<file path="src/rtl/pipo_pkg.sv">
// Shared definitions for the pipo_register slice: default lane count and lane-index enum.
package pipo_pkg;

    localparam int unsigned DEFAULT_WIDTH = 4;

    typedef enum logic [1:0] {
        LANE_A = 2'd0,
        LANE_B = 2'd1,
        LANE_C = 2'd2,
        LANE_D = 2'd3
    } lane_e;

endpackage

</file>
<file path="src/rtl/pipo_bit_cell.sv">
// Single-lane async-reset storage flop with load enable.
// With PIPO_SHIFT_EN defined, a shift input is muxed in at lower priority than load.
module pipo_bit_cell
    import pipo_pkg::*;
#(
    parameter logic RST_VAL = 1'b0
) (
    input  logic clock,
    input  logic rst_n,
    input  logic load_en,
    input  logic d,
`ifdef PIPO_SHIFT_EN
    input  logic shift_en,
    input  logic ser_in,
`endif
    output logic q
);

    logic r_q;

    always_ff @(posedge clock or negedge rst_n) begin
        if (!rst_n) begin
            r_q <= RST_VAL;
        end else if (load_en) begin
            r_q <= d;
`ifdef PIPO_SHIFT_EN
        end else if (shift_en) begin
            r_q <= ser_in;
`endif
        end
    end

    assign q = r_q;

endmodule

</file>
<file path="src/rtl/pipo_register.sv">
// Parameterised parallel-in/parallel-out register built from WIDTH pipo_bit_cell lanes.
// Optional serial shift path (toward the MSB) enabled by defining PIPO_SHIFT_EN.
module pipo_register
    import pipo_pkg::*;
#(
    parameter int unsigned          WIDTH     = DEFAULT_WIDTH,
    parameter logic [WIDTH-1:0]     RESET_VAL = '0
) (
    input  logic             clock,
    input  logic             rst_n,
    input  logic             load_en,
    input  logic [WIDTH-1:0] din,
`ifdef PIPO_SHIFT_EN
    input  logic             shift_en,
    input  logic             ser_in,
    output logic             ser_out,
`endif
    output logic [WIDTH-1:0] q,
    output logic             q_valid
);

    logic [WIDTH-1:0] w_q;
    logic             r_valid;

    for (genvar i = 0; i < WIDTH; i++) begin : g_lane
`ifdef PIPO_SHIFT_EN
        // Lane 0 takes the serial input; every other lane takes its lower neighbour.
        logic w_ser;
        if (i == 0) begin : g_first
            assign w_ser = ser_in;
        end else begin : g_chain
            assign w_ser = w_q[i-1];
        end
`endif
        pipo_bit_cell #(
            .RST_VAL (RESET_VAL[i])
        ) u_cell (
            .clock    (clock),
            .rst_n    (rst_n),
            .load_en  (load_en),
            .d        (din[i]),
`ifdef PIPO_SHIFT_EN
            .shift_en (shift_en),
            .ser_in   (w_ser),
`endif
            .q        (w_q[i])
        );
    end

    always_ff @(posedge clock or negedge rst_n) begin
        if (!rst_n) begin
            r_valid <= 1'b0;
        end else if (load_en) begin
            r_valid <= 1'b1;
        end
    end

    assign q       = w_q;
    assign q_valid = r_valid;
`ifdef PIPO_SHIFT_EN
    assign ser_out = w_q[WIDTH-1];
`endif

endmodule

</file>
<file path="config.mk">
export PLATFORM = ihp-sg13g2
export DESIGN_NAME = pipo_register
export DESIGN_NICKNAME = d
export VERILOG_FILES = /design/src/rtl/pipo_pkg.sv /design/src/rtl/pipo_bit_cell.sv /design/src/rtl/pipo_register.sv
export SDC_FILE = /design/constraint.sdc
export NUM_CORES = 1
export LEC_CHECK = 0
export BUFFER_PORTS_ARGS = -buffer_cell sg13g2_buf_1
export CORE_AREA = 20 20 83 86
export DETAILED_ROUTE_END_ITERATION = 6
export DIE_AREA = 0 0 103 106
export PLACE_DENSITY = 0.3
export SLEW_MARGIN = 0
export SYNTH_ARGS = -nofsm -noshare
export SYNTH_HDL_FRONTEND = slang
export SYNTH_HIERARCHICAL = 1
export SYNTH_SLANG_ARGS = --single-unit
</file>
<file path="constraint.sdc">
create_clock -name clock -period 1.4 [get_ports clock]
set_clock_uncertainty 0.15 [all_clocks]
set_input_delay 0.28 -clock clock [delete_from_list [all_inputs] [get_ports clock]]
set_output_delay 0.28 -clock clock [all_outputs]
set_load 0.03 [all_outputs]
</file>
# --- Word level (Yosys, flattened, before mapping) ---
# Index checks and enable logic that the tools add are counted.
word_totals:
  regBits: 5
  in_bits: 7
  output_inout_bits: 5

# --- Longest topological paths before layout ---
# Gate-level depths: netlist of the first run.
logic_depth:
  word_depth: 0
  depth_mapped: 1
  ltp_nobuf: 1

# --- Cells and area by module ---
# The synthesis of the first run kept the hierarchy.
by_module_without_submodules:
  columns: ["mod", "n_inst", "cells_each", "area_each_um2", "seq_area_each_um2"]
  rows:
  - ["pipo_bit_cell", 4, 2, 67.1, 49.0]
  - ["pipo_register", 1, 2, 58.1, 49.0]

# --- Worst setup path after synthesis of the first run ---
# Ideal clock, no wire load.
synth_path:
  path_type: "input to register"
  startpoint: "input port load_en"
  endpoint: "register g_lane[0].u_cell.r_q"
  arrival_ns: 0.412
  t_required_ns: 1.128
  slack_ns: 0.716
  stages: 1
  path_buffers: 0
  path_cell_list: "mux2_1"
synth_lines:
  columns: ["element", "line_no", "rtl"]
  rows:
  - ["from (decl)", "pipo_register.sv:11", "input logic load_en,"]
  - ["to (signal assigned)", "pipo_bit_cell.sv:23", "r_q <= RST_VAL;"]
  - ["to (signal assigned)", "pipo_bit_cell.sv:25", "r_q <= d;"]
  - ["to (decl)", "pipo_bit_cell.sv:19", "logic r_q;"]
# No word-level cell between the ends.

# --- Final worst setup path of the first run ---
layout_path:
  startpoint: "register g_lane[2].u_cell.r_q"
  endpoint: "output port q[2]"
layout_lines:
  columns: ["element", "line_no", "rtl"]
  rows:
  - ["from (decl)", "pipo_bit_cell.sv:19", null]
  - ["from (signal assigned)", "pipo_bit_cell.sv:23", null]
  - ["from (signal assigned)", "pipo_bit_cell.sv:25", null]
  - ["to (decl)", "pipo_register.sv:18", "output logic [WIDTH-1:0] q,"]
# No word-level cell between the ends.

==> results.md, run 1 <==
| Quantity | This run | Unit |
|:---|:---|:---|
| Register-to-register setup slack | 0.83 | ns |
| Share of power burned in combinational logic | 0.101 | - |
| Sequential cell area fraction in the yosys report | 0.750 | - |
| Reg clk slew, reported paths | 0.04 | ns |
| Max-fanout violation count | 0 | - |
| Routability cong. | 0.545 | - |
| Average size of a mapped cell | 32.7 | µm² |
| Total routed wire length on the Metal2 layer | 172 | µm |
| All-layer global routing usage | 0.0131 | - |
| Height of the chip | 106 | µm |
| Max VDD drop | 1010 | µV |
| Synthesized net count | 17 | - |
| Number of setup violations in the final report | 0 | - |
| Slowest stage cell on the critical path | dfrbpq_1 | - |
| RSZ-0062 raised after global routing | no | - |
| Deepest clock path buffer count | 2 | - |
| Count of nets after finishing | 33 | - |
| Amount of wire on Metal3 after detailed routing | 673 | µm |
| Number of placement rows | 16 | - |
| Switching power as a share of total power | 0.192 | - |
| Hold Crit Endpoint | q_valid | - |
| Switching component of the power | 0.0000607 | W |
| Initial DRT Pass Iterations | 2 | - |
| CTS tree | built | - |
| Placed standard-cell area | 406 | µm² |
| CP Cell Sequence | buf_1 | - |
| Clock buffers created by TritonCTS | 3 | - |
| Critical Setup Path Class | reg2out | - |
| Min-Delay Startpoint | q_valid | - |
| Setup crit start kind | flop | - |
| Worst Path Required | 0.97 | ns |
| Largest stage delay on the critical path | 0.20 | ns |
| Total vias in the final route | 134 | - |
| WP data arrival | 0.50 | ns |
| Iter 0 DRT Violations | 10 | - |
| TritonCTS Sinks | 5 | - |
| First-pass GRT wire length | 1250 | µm |
| Most frequent cells in the layout | buf_1, dfrbpq_1, mux2_1, buf_2 | - |
| Antenna diode count | 0 | - |
| Most common cell after layout, fill and taps aside | buf_1 | - |
| Minimum period implied by the final worst setup slack | 0.933 | ns |
| Worst hold stages | 1 | - |
| Worst slew margin relative to its limit | 0.940 | - |
| Wire per inst | 33.8 | µm |
| Number of distinct library cell variants in the gate-level netlist after synthesis | 3 | - |
| Sum of negative setup slack | 0 | ns |
| Die Wd | 103 | µm |
| WL Metal4 | 0 | µm |
| Number of hold violations in the final report | 0 | - |
| Sequential cell fraction of total power | 0.642 | - |
| R2R Path End | g_lane[2].u_cell/q | - |
| Instance count of the mapped netlist | 10 | - |
| Clock share of power | 0.257 | - |
| Largest fanout on the critical path | 2 | - |
| Maximum number of pins on one net before global-route repair | 6 | - |
| Syn Std Cell Area | 327 | µm² |
| Postcts setup bufs | 0 | - |
| Number of nets with antenna violations after routing | 0 | - |
| Static Leak | 209 | nW |
| Status | finished clean | - |
| Cell chosen for the clock root | buf_2 | - |
| Post-route clock period utilization | 0.667 | - |
| Count of H-tree levels built during CTS | 1 | - |
| Floorplan die area | 10900 | µm² |
| Boundary pin count | 12 | - |
| Post_cts resized | 0 | - |
| Power per Cell Area | 720 | nW/µm² |
| Highest routed metal layer | Metal3 | - |
| Initial core utilization | 0.0865 | - |
| Port Buf Inserts | 11 | - |
| Category of the worst setup path capture point | primary output | - |
| Achievable frequency | 1070 | MHz |
| Hold Path Class | reg2reg | - |
| Layout overhead on the synthesized area | 34.4 | % |
| Vias per Instance | 5.36 | - |
| Transition at the pin with the smallest max-transition slack | 0.150 | ns |
| Layout cell share with drive strength beyond 1 | 0.120 | - |
| Cell type group with the largest total delay on the critical path | flip-flops | - |
| Post-cts hold buffer count | 0 | - |
| Total DRC errors in the routed layout | 0 | - |
| Number of global-route vias before repair | 170 | - |
| Remaining Overflow, GRT | 0 | - |
| Antenna violations before repair | 0 | - |
| Number of slew-limit violations in the final report | 0 | - |
| Worst reg2reg path startpoint | g_lane[2].u_cell/q | - |
| N_taps | 0 | - |
| Number of cells traversed by the worst register-to-register path | 1 | - |
| Total of max-cap violations | 0 | - |
| Final instance area | 439 | µm² |
| Buffer and inverter count on the worst path | 1 | - |
| Total internal power | 0.000255 | W |
| Clock Latency Late Sink | 0.14 | ns |
| Number of warnings reported in the yosys synthesis log | 7 | - |
| Flip-flop and latch count after synthesis | 5 | - |
| Core ar. | 3770 | µm² |
| Routed Wire Length | 846 | µm |
==> sequential cells by signal, summed over array words and instances (netlist names) <==
signal and cells:
g_lane.u_cell/q 4, q_valid 1
==> routing by layer <==
layer	vias up	track usage
Metal1	68	-
Metal2	66	0.0147
Metal3	0	0.0342
Metal4	0	0
Metal5	-	0
==> logic make-up (layout without fill, tap and decap cells) <==
kind of cell           Yosys count  after routing  synth area share
flip-flops                       5              5             0.750
multiplexers                     4              4             0.222
AND/OR/NAND/NOR                  1              1            0.0278
buffers and inverters            0             15                 0
==> synthesized netlist by cell type <==
master | number | share of area
mux2_1 | 4 | 0.22
dfrbpq_1 | 5 | 0.75
or2_1 | 1 | 0.028
==> worst max-delay path by stage <==
stage / depth (start not counted) / end / start / slack (ns)
finish: 1 / q[2] / g_lane[2].u_cell/q / 0.47
global route: 1 / q[0] / g_lane[0].u_cell/q / 0.42
CTS: 1 / q[2] / g_lane[2].u_cell/q / 0.46
detailed placement: 2 / g_lane[1].u_cell/q / load_en / 0.54
global placement: 2 / g_lane[0].u_cell/q / load_en / 0.56
floorplan: 1 / g_lane[0].u_cell/q / load_en / 0.72
==> layout make-up <==
cell class	count	area, µm²
clock inverters	1	5.44
multi-input cells	5	81.6
fillers	285	3330
flip-flops and latches	5	245
repair buffers	11	79.8
clock buffers	3	27.2
==> stage by stage <==
step	utilization	hold WS, ns	setup WS, ns	instances	power (W)
2_1_floorplan	-	0.227	0.716	10	0.000221
3_3_place_gp	0.108	0.161	0.557	21	0.000236
3_5_place_dp	0.108	0.145	0.537	21	0.000237
4_1_cts	0.116	0.159	0.457	25	0.000319
5_1_grt	0.116	0.165	0.424	25	0.000331
6_report	0.116	0.160	0.467	25	0.000316
==> power by group through the flow <==
stage	logic (W)	registers, W	clock network [W]
floorplan	0.00000735	0.000214	0
global placement	0.0000317	0.000205	0
detailed placement	0.0000325	0.000205	0
CTS	0.0000326	0.000203	0.0000839
global route	0.0000346	0.000204	0.0000922
finish	0.0000321	0.000203	0.0000813
(Power assumes the default switching activity.)
==> inputs of run 2 (changes only) <==
==> constraint.sdc (replaced) <==
create_clock -name clock -period 0.8 [get_ports clock]
set_clock_uncertainty 0.15 [all_clocks]
set_input_delay 0.16 -clock clock [delete_from_list [all_inputs] [get_ports clock]]
set_output_delay 0.16 -clock clock [all_outputs]
set_load 0.03 [all_outputs]
==> run 2 against run 1 <==
Effect of this change:
- via count decreased by 0.75%
- setup slack got worse by 0.43 ns
- die area is the same
- cell area up 12%
- core utilization rose by 1.4 points
- clock-buffer cell count unchanged
- combinational power grew 150%
- clock power increased by 75%
- non-clock buffer count is the same
- critical endpoint is now q[3]
- highest routed layer unchanged
==> results.md, run 2 (synthesis gave the netlist of run 1 again) <==
| Quantity | This run | Unit | Change |
|:---|:---|:---|:---|
| Filler cell count in the final layout | 282 | - | -1.1% |
| Worst reg2reg path startpoint | g_lane[0].u_cell/q | - |  |
| Metal2 usage | 0.0129 | - | -0.00184 |
| Total vias in the final route | 133 | - | -0.75% |
| Status | finished clean | - |  |
| Iter 0 DRT Violations | 3 | - | -7 |
| Total of max-cap violations | 0 | - | unchanged |
| TritonCTS Sinks | 5 | - | unchanged |
| Number of global-route vias before repair | 165 | - | -2.9% |
| Max-fanout violation count | 0 | - | unchanged |
| Cell chosen for the clock root | buf_2 | - |  |
| Total DRC errors in the routed layout | 0 | - | unchanged |
| All-layer global routing usage | 0.0128 | - | -0.000289 |
| Vias per Instance | 5.32 | - | -0.75% |
| Achievable frequency | 1310 | MHz |  |
| Count of nets after finishing | 33 | - | unchanged |
| Startpoint of the worst setup timing path | g_lane[3].u_cell/q | - |  |
| Height of the chip | 106 | µm | unchanged |
| CP Cell Sequence | buf_8 | - |  |
| Largest stage delay on the critical path | 0.21 | ns | about the same |
| Die Wd | 103 | µm | unchanged |
| Max VDD drop | 5290 | µV | +430% |
| Category of the worst setup path capture point | primary output | - |  |
| Number of setup violations in the final report | 0 | - | unchanged |
| Number of hold violations in the final report | 0 | - | unchanged |
| Worst slew margin relative to its limit | 0.947 | - | +0.00679 |
| Minimum period implied by the final worst setup slack | 0.762 | ns |  |
| Routability cong. | 0.545 | - | about the same |
| Slowest stage cell on the critical path | dfrbpq_1 | - |  |
| Antenna violations before repair | 0 | - | unchanged |
| Most frequent cells in the layout | buf_1, buf_2, mux2_1, dfrbpq_1, buf_8 | - |  |
| Maximum number of pins on one net before global-route repair | 6 | - | unchanged |
| Utilization of the core after routing | 0.131 | - | +0.0144 |
| Power per Cell Area | 1180 | nW/µm² | +63% |
| Sum of negative setup slack | 0 | ns | unchanged |
| Post-route clock period utilization | 0.953 | - |  |
| Peak-usage layer in the global routing report | Metal3 | - |  |
| Most common cell after layout, fill and taps aside | buf_1 | - |  |
| Number of placement rows | 16 | - | unchanged |
| Hold Path Class | in2reg | - |  |
| WP data arrival | 0.45 | ns | -0.05 ns |
| Reg clk slew, reported paths | 0.04 | ns | about the same |
| Cell type group with the largest total delay on the critical path | flip-flops | - |  |
| Deepest clock path buffer count | 2 | - | unchanged |
| Clock Latency Late Sink | 0.14 | ns | about the same |
| Critical Setup Path Class | reg2out | - |  |
| Static Leak | 208 | nW | -0.59% |
| Layout overhead on the synthesized area | 51.1 | % |  |
| Final Power | 0.000581 | W | +84% |
| Clock buffers created by TritonCTS | 3 | - | unchanged |
| Boundary pin count | 12 | - | unchanged |
| Wire per inst | 33.0 | µm | -2.5% |
| Count of H-tree levels built during CTS | 1 | - | unchanged |
| Worst Path Required | 0.49 | ns | -0.48 ns |
| Remaining Overflow, GRT | 0 | - | unchanged |
| Min-Delay Startpoint | din[2] | - |  |
| N_taps | 0 | - | unchanged |
| Metal4 usage | 0 | - | unchanged |
| Antenna diode count | 0 | - | unchanged |
| Postcts setup bufs | 0 | - | unchanged |
| Post-cts hold buffer count | 0 | - | unchanged |
| Floorplan die area | 10900 | µm² | unchanged |
| Port Buf Inserts | 11 | - | unchanged |
| RSZ-0062 raised after global routing | no | - |  |
| Routed Wire Length | 825 | µm | -2.5% |
| Initial DRT Pass Iterations | 2 | - | unchanged |
| Flip-flop count of the largest register, all copies and words added | 4 | - | unchanged |
| Buffer and inverter count on the worst path | 1 | - | unchanged |
| Initial core utilization | 0.0865 | - | unchanged |
| Metal3 capacity usage during global routing | 0.0346 | - | +0.000329 |
| Transition at the pin with the smallest max-transition slack | 0.133 | ns | -0.0170 ns |
| Number of nets with antenna violations after routing | 0 | - | unchanged |
| Layout cell share with drive strength beyond 1 | 0.360 | - | +0.240 |
| CTS tree | built | - |  |
| Largest fanout on the critical path | 2 | - | unchanged |
| Setup crit start kind | flop | - |  |
| Core ar. | 3770 | µm² | unchanged |
| Number of slew-limit violations in the final report | 0 | - | unchanged |
| First-pass GRT wire length | 1250 | µm | unchanged |
[run 2: cell type report]
| class | count | area, µm² | area share |
|---|---|---|---|
| clock inverter | 1 | 5.44 | 0.0110 |
| timing repair buffer | 11 | 132 | 0.268 |
| sequential | 5 | 247 | 0.500 |
| multi-input combinational | 5 | 81.6 | 0.165 |
| clock buffer | 3 | 27.2 | 0.0551 |
[run 2: per-layer routing]
metal | routed length [µm] | vias up
Metal4 | 0 | 0
Metal1 | - | 68
Metal2 | 143 | 65
Metal5 | 0 | -
Metal3 | 681 | 0
[run 2: report_power, final]
| group | total (W) | switching [W] | internal, W |
|---|---|---|---|
| Clock | 0.000142 | 0.0000646 | 0.0000773 |
| Combinational | 0.0000790 | 0.0000334 | 0.0000456 |
| Sequential | 0.000360 | 0.0000102 | 0.000349 |
[run 2: per-stage QoR]
| stage | std cells | area (µm²) | worst slack [ns] | hold slack (ns) |
|---|---|---|---|---|
| after detailed placement | 21 | 406 | 0.0515 | 0.146 |
| after global placement | 21 | 406 | 0.0780 | 0.161 |
| after CTS | 25 | 448 | 0.0185 | 0.0484 |
| final | 25 | 494 | 0.0379 | 0.0531 |
| after global routing | 25 | 494 | 0.000379 | 0.0407 |
| after floorplan | 10 | 327 | 0.166 | 0.107 |
[run 2: path summary, 6_finish.rpt]
kind | end | slack [ns] | cells after the start
min reg2reg | q_valid | 0.16 | 1
max | q[3] | 0.04 | 1
max in group asynchronous | q_valid | 0.35 | 1
min in group asynchronous | g_lane[1].u_cell/q | 0.13 | 1
max reg2reg | g_lane[0].u_cell/q | 0.21 | 1
min | g_lane[2].u_cell/q | 0.05 | 2
[run 2: repair_timing]
item,CTS,global route
endpoints found under the hold margin,0,0
pin swaps,0,0
setup endpoints to repair,5,3
gates resized for setup,5,7
==> inputs of run 3 (changes only) <==
--- a/config.mk
+++ b/config.mk
@@ -13,5 +13,4 @@
 export SLEW_MARGIN = 0
 export SYNTH_ARGS = -nofsm -noshare
 export SYNTH_HDL_FRONTEND = slang
-export SYNTH_HIERARCHICAL = 1
 export SYNTH_SLANG_ARGS = --single-unit
==> run 3 against run 2 <==
Effect of this change:
- first-iteration DRC count decreased by 33%
- clock-buffer cell count unchanged
- global-route usage decreased by 0.087 points
- power decreased by 5.0%
- largest power group unchanged
==> results.md, run 3 <==
| Quantity | This run | Unit | Change |
|:---|:---|:---|:---|
| Layout cell share with drive strength beyond 1 | 0.360 | - | unchanged |
| Average size of a mapped cell | 25.5 | µm² | -22% |
| Metal4 usage | 0 | - | unchanged |
| Most frequent cells in the layout | buf_2, buf_1, dfrbpq_1, mux2_1 | - |  |
| Syn Std Cell Area | 357 | µm² | +9.4% |
| Minimum period implied by the final worst setup slack | 0.760 | ns | -0.00177 ns |
| Antenna diode count | 0 | - | unchanged |
| Number of nets with antenna violations after routing | 0 | - | unchanged |
| Count of nets after finishing | 33 | - | unchanged |
| Worst Path Required | 0.49 | ns | about the same |
| Number of placement rows | 16 | - | unchanged |
| Largest fanout on the critical path | 2 | - | unchanged |
| Iter 0 DRT Violations | 2 | - | -1 |
| Flip-flop and latch count after synthesis | 5 | - | unchanged |
| Wire per inst | 31.4 | µm | -4.7% |
| Startpoint of the worst setup timing path | g_lane[2].u_cell.q | - |  |
| Status | finished clean | - |  |
| Min-Delay Startpoint | din[0] | - |  |
| Synthesized net count | 21 | - | +4 |
| Metal2 usage | 0.0184 | - | +0.00552 |
| Reg clk slew, reported paths | 0.04 | ns | about the same |
| Final HPWL DP | 670 | µm |  |
| Hold Crit Endpoint | g_lane[0].u_cell.q | - |  |
| Buffer and inverter count on the worst path | 1 | - | unchanged |
| Synth cell count leaders | dfrbpq_1, buf_1, mux2_1 | - |  |
| N_taps | 0 | - | unchanged |
| Number of cells traversed by the worst register-to-register path | 1 | - | unchanged |
| Cell type group with the largest total delay on the critical path | flip-flops | - |  |
| R2R Path End | q_valid | - |  |
| Vias per Instance | 5.00 | - | -6.0% |
| Number of distinct library cell variants in the gate-level netlist after synthesis | 4 | - | +1 |
| Clock buffers created by TritonCTS | 3 | - | unchanged |
| Largest stage delay on the critical path | 0.19 | ns | -0.02 ns |
| Deepest clock path buffer count | 2 | - | unchanged |
| Total of max-cap violations | 0 | - | unchanged |
| Worst slew margin relative to its limit | 0.942 | - | -0.00495 |
| Antenna violations before repair | 0 | - | unchanged |
| TritonCTS Sinks | 5 | - | unchanged |
| Layout overhead on the synthesized area | 25.9 | % |  |
| Number of hold violations in the final report | 0 | - | unchanged |
| Register-to-register setup slack | 0.24 | ns | +0.03 ns |
| Non-filler cells in the finished layout | 25 | - | unchanged |
| Instance count of the mapped netlist | 14 | - | +4 |
| Number of setup violations in the final report | 0 | - | unchanged |
| Post-route clock period utilization | 0.950 | - | -0.00222 |
| Port Buf Inserts | 11 | - | unchanged |
| First-pass GRT wire length | 1150 | µm | -8.0% |
| Die Wd | 103 | µm | unchanged |
| Initial DRT Pass Iterations | 2 | - | unchanged |
| Max-fanout violation count | 0 | - | unchanged |
| Metal3 capacity usage during global routing | 0.0276 | - | -0.00691 |
| Clock Latency Late Sink | 0.14 | ns | about the same |
| Number of warnings reported in the yosys synthesis log | 1 | - | -6 |
| Total vias in the final route | 125 | - | -6.0% |
| Number of slew-limit violations in the final report | 0 | - | unchanged |
| CTS tree | built | - |  |
| Routed Wire Length | 786 | µm | -4.7% |
| Cell taking the most area after synthesis | dfrbpq_1 | - |  |
| Achievable frequency | 1320 | MHz | +0.23% |
| Initial core utilization | 0.0947 | - | +0.00817 |
| Sequential cell area fraction in the yosys report | 0.685 | - | -0.0647 |
| Total DRC errors in the routed layout | 0 | - | unchanged |
| Boundary pin count | 12 | - | unchanged |
| Core ar. | 3770 | µm² | unchanged |
| Peak-usage layer in the global routing report | Metal3 | - |  |
| Number of global-route vias before repair | 154 | - | -6.7% |
| Placed cells | 21 | - | unchanged |
| Max VDD drop | 3830 | µV | -28% |
| Most common cell after layout, fill and taps aside | buf_2 | - |  |
| Most frequent cell after synthesis | dfrbpq_1 | - |  |
| Height of the chip | 106 | µm | unchanged |
| Filler cell count in the final layout | 288 | - | +2.1% |
| Floorplan die area | 10900 | µm² | unchanged |
| Sum of negative setup slack | 0 | ns | unchanged |
| WP data arrival | 0.45 | ns | about the same |
| Commonest register cell after synthesis | dfrbpq_1 | - |  |
| CP Cell Sequence | buf_2 | - |  |
| Flip-flop count of the largest register, all copies and words added | 4 | - | unchanged |
| Count of H-tree levels built during CTS | 1 | - | unchanged |
| Cell chosen for the clock root | buf_2 | - |  |
| Power per Cell Area | 1230 | nW/µm² | +4.2% |
| Proportion of netlist area held by the largest area contributor | 0.685 | - | -0.0647 |
| Remaining Overflow, GRT | 0 | - | unchanged |
| Top cells by area in the synthesized netlist | dfrbpq_1, mux2_1, buf_1 | - |  |
| Maximum number of pins on one net before global-route repair | 6 | - | unchanged |
| Critical Setup Path Class | reg2out | - |  |
| Setup crit start kind | flop | - |  |
| Category of the worst setup path capture point | primary output | - |  |
| Transition at the pin with the smallest max-transition slack | 0.146 | ns | +0.0124 ns |
| All-layer global routing usage | 0.0119 | - | -0.000867 |
| Routability cong. | 0.518 | - | -4.9% |
| RSZ-0062 raised after global routing | no | - |  |
| Worst hold stages | 2 | - | unchanged |
| Static Leak | 208 | nW | +0.21% |
| Worst reg2reg path startpoint | q_valid | - |  |
| Hold Path Class | in2reg | - |  |
| Slowest stage cell on the critical path | dfrbpq_1 | - |  |
-- run 3: cell count changes after synthesis --
cell   previous run  this run
buf_1             0         4
or2_2             0         1
or2_1             1         0
-- run 3: worst max path at each step --
| stage | end | slack [ns] | cells after the start |
|---|---|---|---|
| final | q[2] | 0.04 | 1 |
| after global routing | q[0] | 0.002 | 1 |
| after CTS | q[1] | 0.0008 | 1 |
| after detailed placement | g_lane[3].u_cell.q | 0.04 | 2 |
| after global placement | g_lane[3].u_cell.q | 0.05 | 2 |
| after floorplan | q_valid | 0.16 | 1 |
-- run 3: cell type report --
| cell class | count | area, µm² | area share |
|---|---|---|---|
| flip-flops and latches | 5 | 245 | 0.544 |
| repair buffers | 11 | 88.9 | 0.198 |
| clock inverters | 1 | 5.44 | 0.0121 |
| multi-input cells | 5 | 83.5 | 0.185 |
| clock buffers | 3 | 27.2 | 0.0605 |
-- run 3: power by group --
| group | internal, W | switching (W) | total (W) |
|---|---|---|---|
| registers | 0.000348 | 0.00000626 | 0.000354 |
| logic | 0.0000261 | 0.0000338 | 0.0000600 |
| clock network | 0.0000772 | 0.0000604 | 0.000138 |
| total | 0.000451 | 0.000100 | 0.000552 |
-- run 3: cells by family (layout without fill, tap and decap cells) --
family,Yosys count,count (layout),share of synthesized area
muxes,4,4,0.203
and+or+nand+nor,1,1,0.0305
buffers and inverters,4,15,0.0812
DFF,5,5,0.685
-- run 3: layer usage --
layer	vias to the layer above	wire, µm
Metal1	68	-
Metal2	57	259
Metal3	0	526
Metal4	0	0
Metal5	-	0
-- run 3: per-stage QoR --
stage	total power, W	hold WS (ns)	area (µm²)	util	setup slack [ns]
floorplan	0.000395	0.107	357	-	0.156
global placement	0.000412	0.151	408	0.108	0.0539
detailed placement	0.000414	0.146	408	0.108	0.0441
global route	0.000574	0.0568	450	0.119	0.00234
finish	0.000552	0.0563	450	0.119	0.0396
CTS	0.000557	0.0520	446	0.118	0.000815
-- run 3: what timing repair did --
| action | 4_1_cts | 5_1_grt |
|---|---|---|
| hold buffers | 0 | 0 |
| setup buffers | 0 | 0 |
| endpoints found under the setup margin | 3 | 2 |
| gates resized for setup | 3 | 2 |
| endpoints found under the hold margin | 0 | 0 |
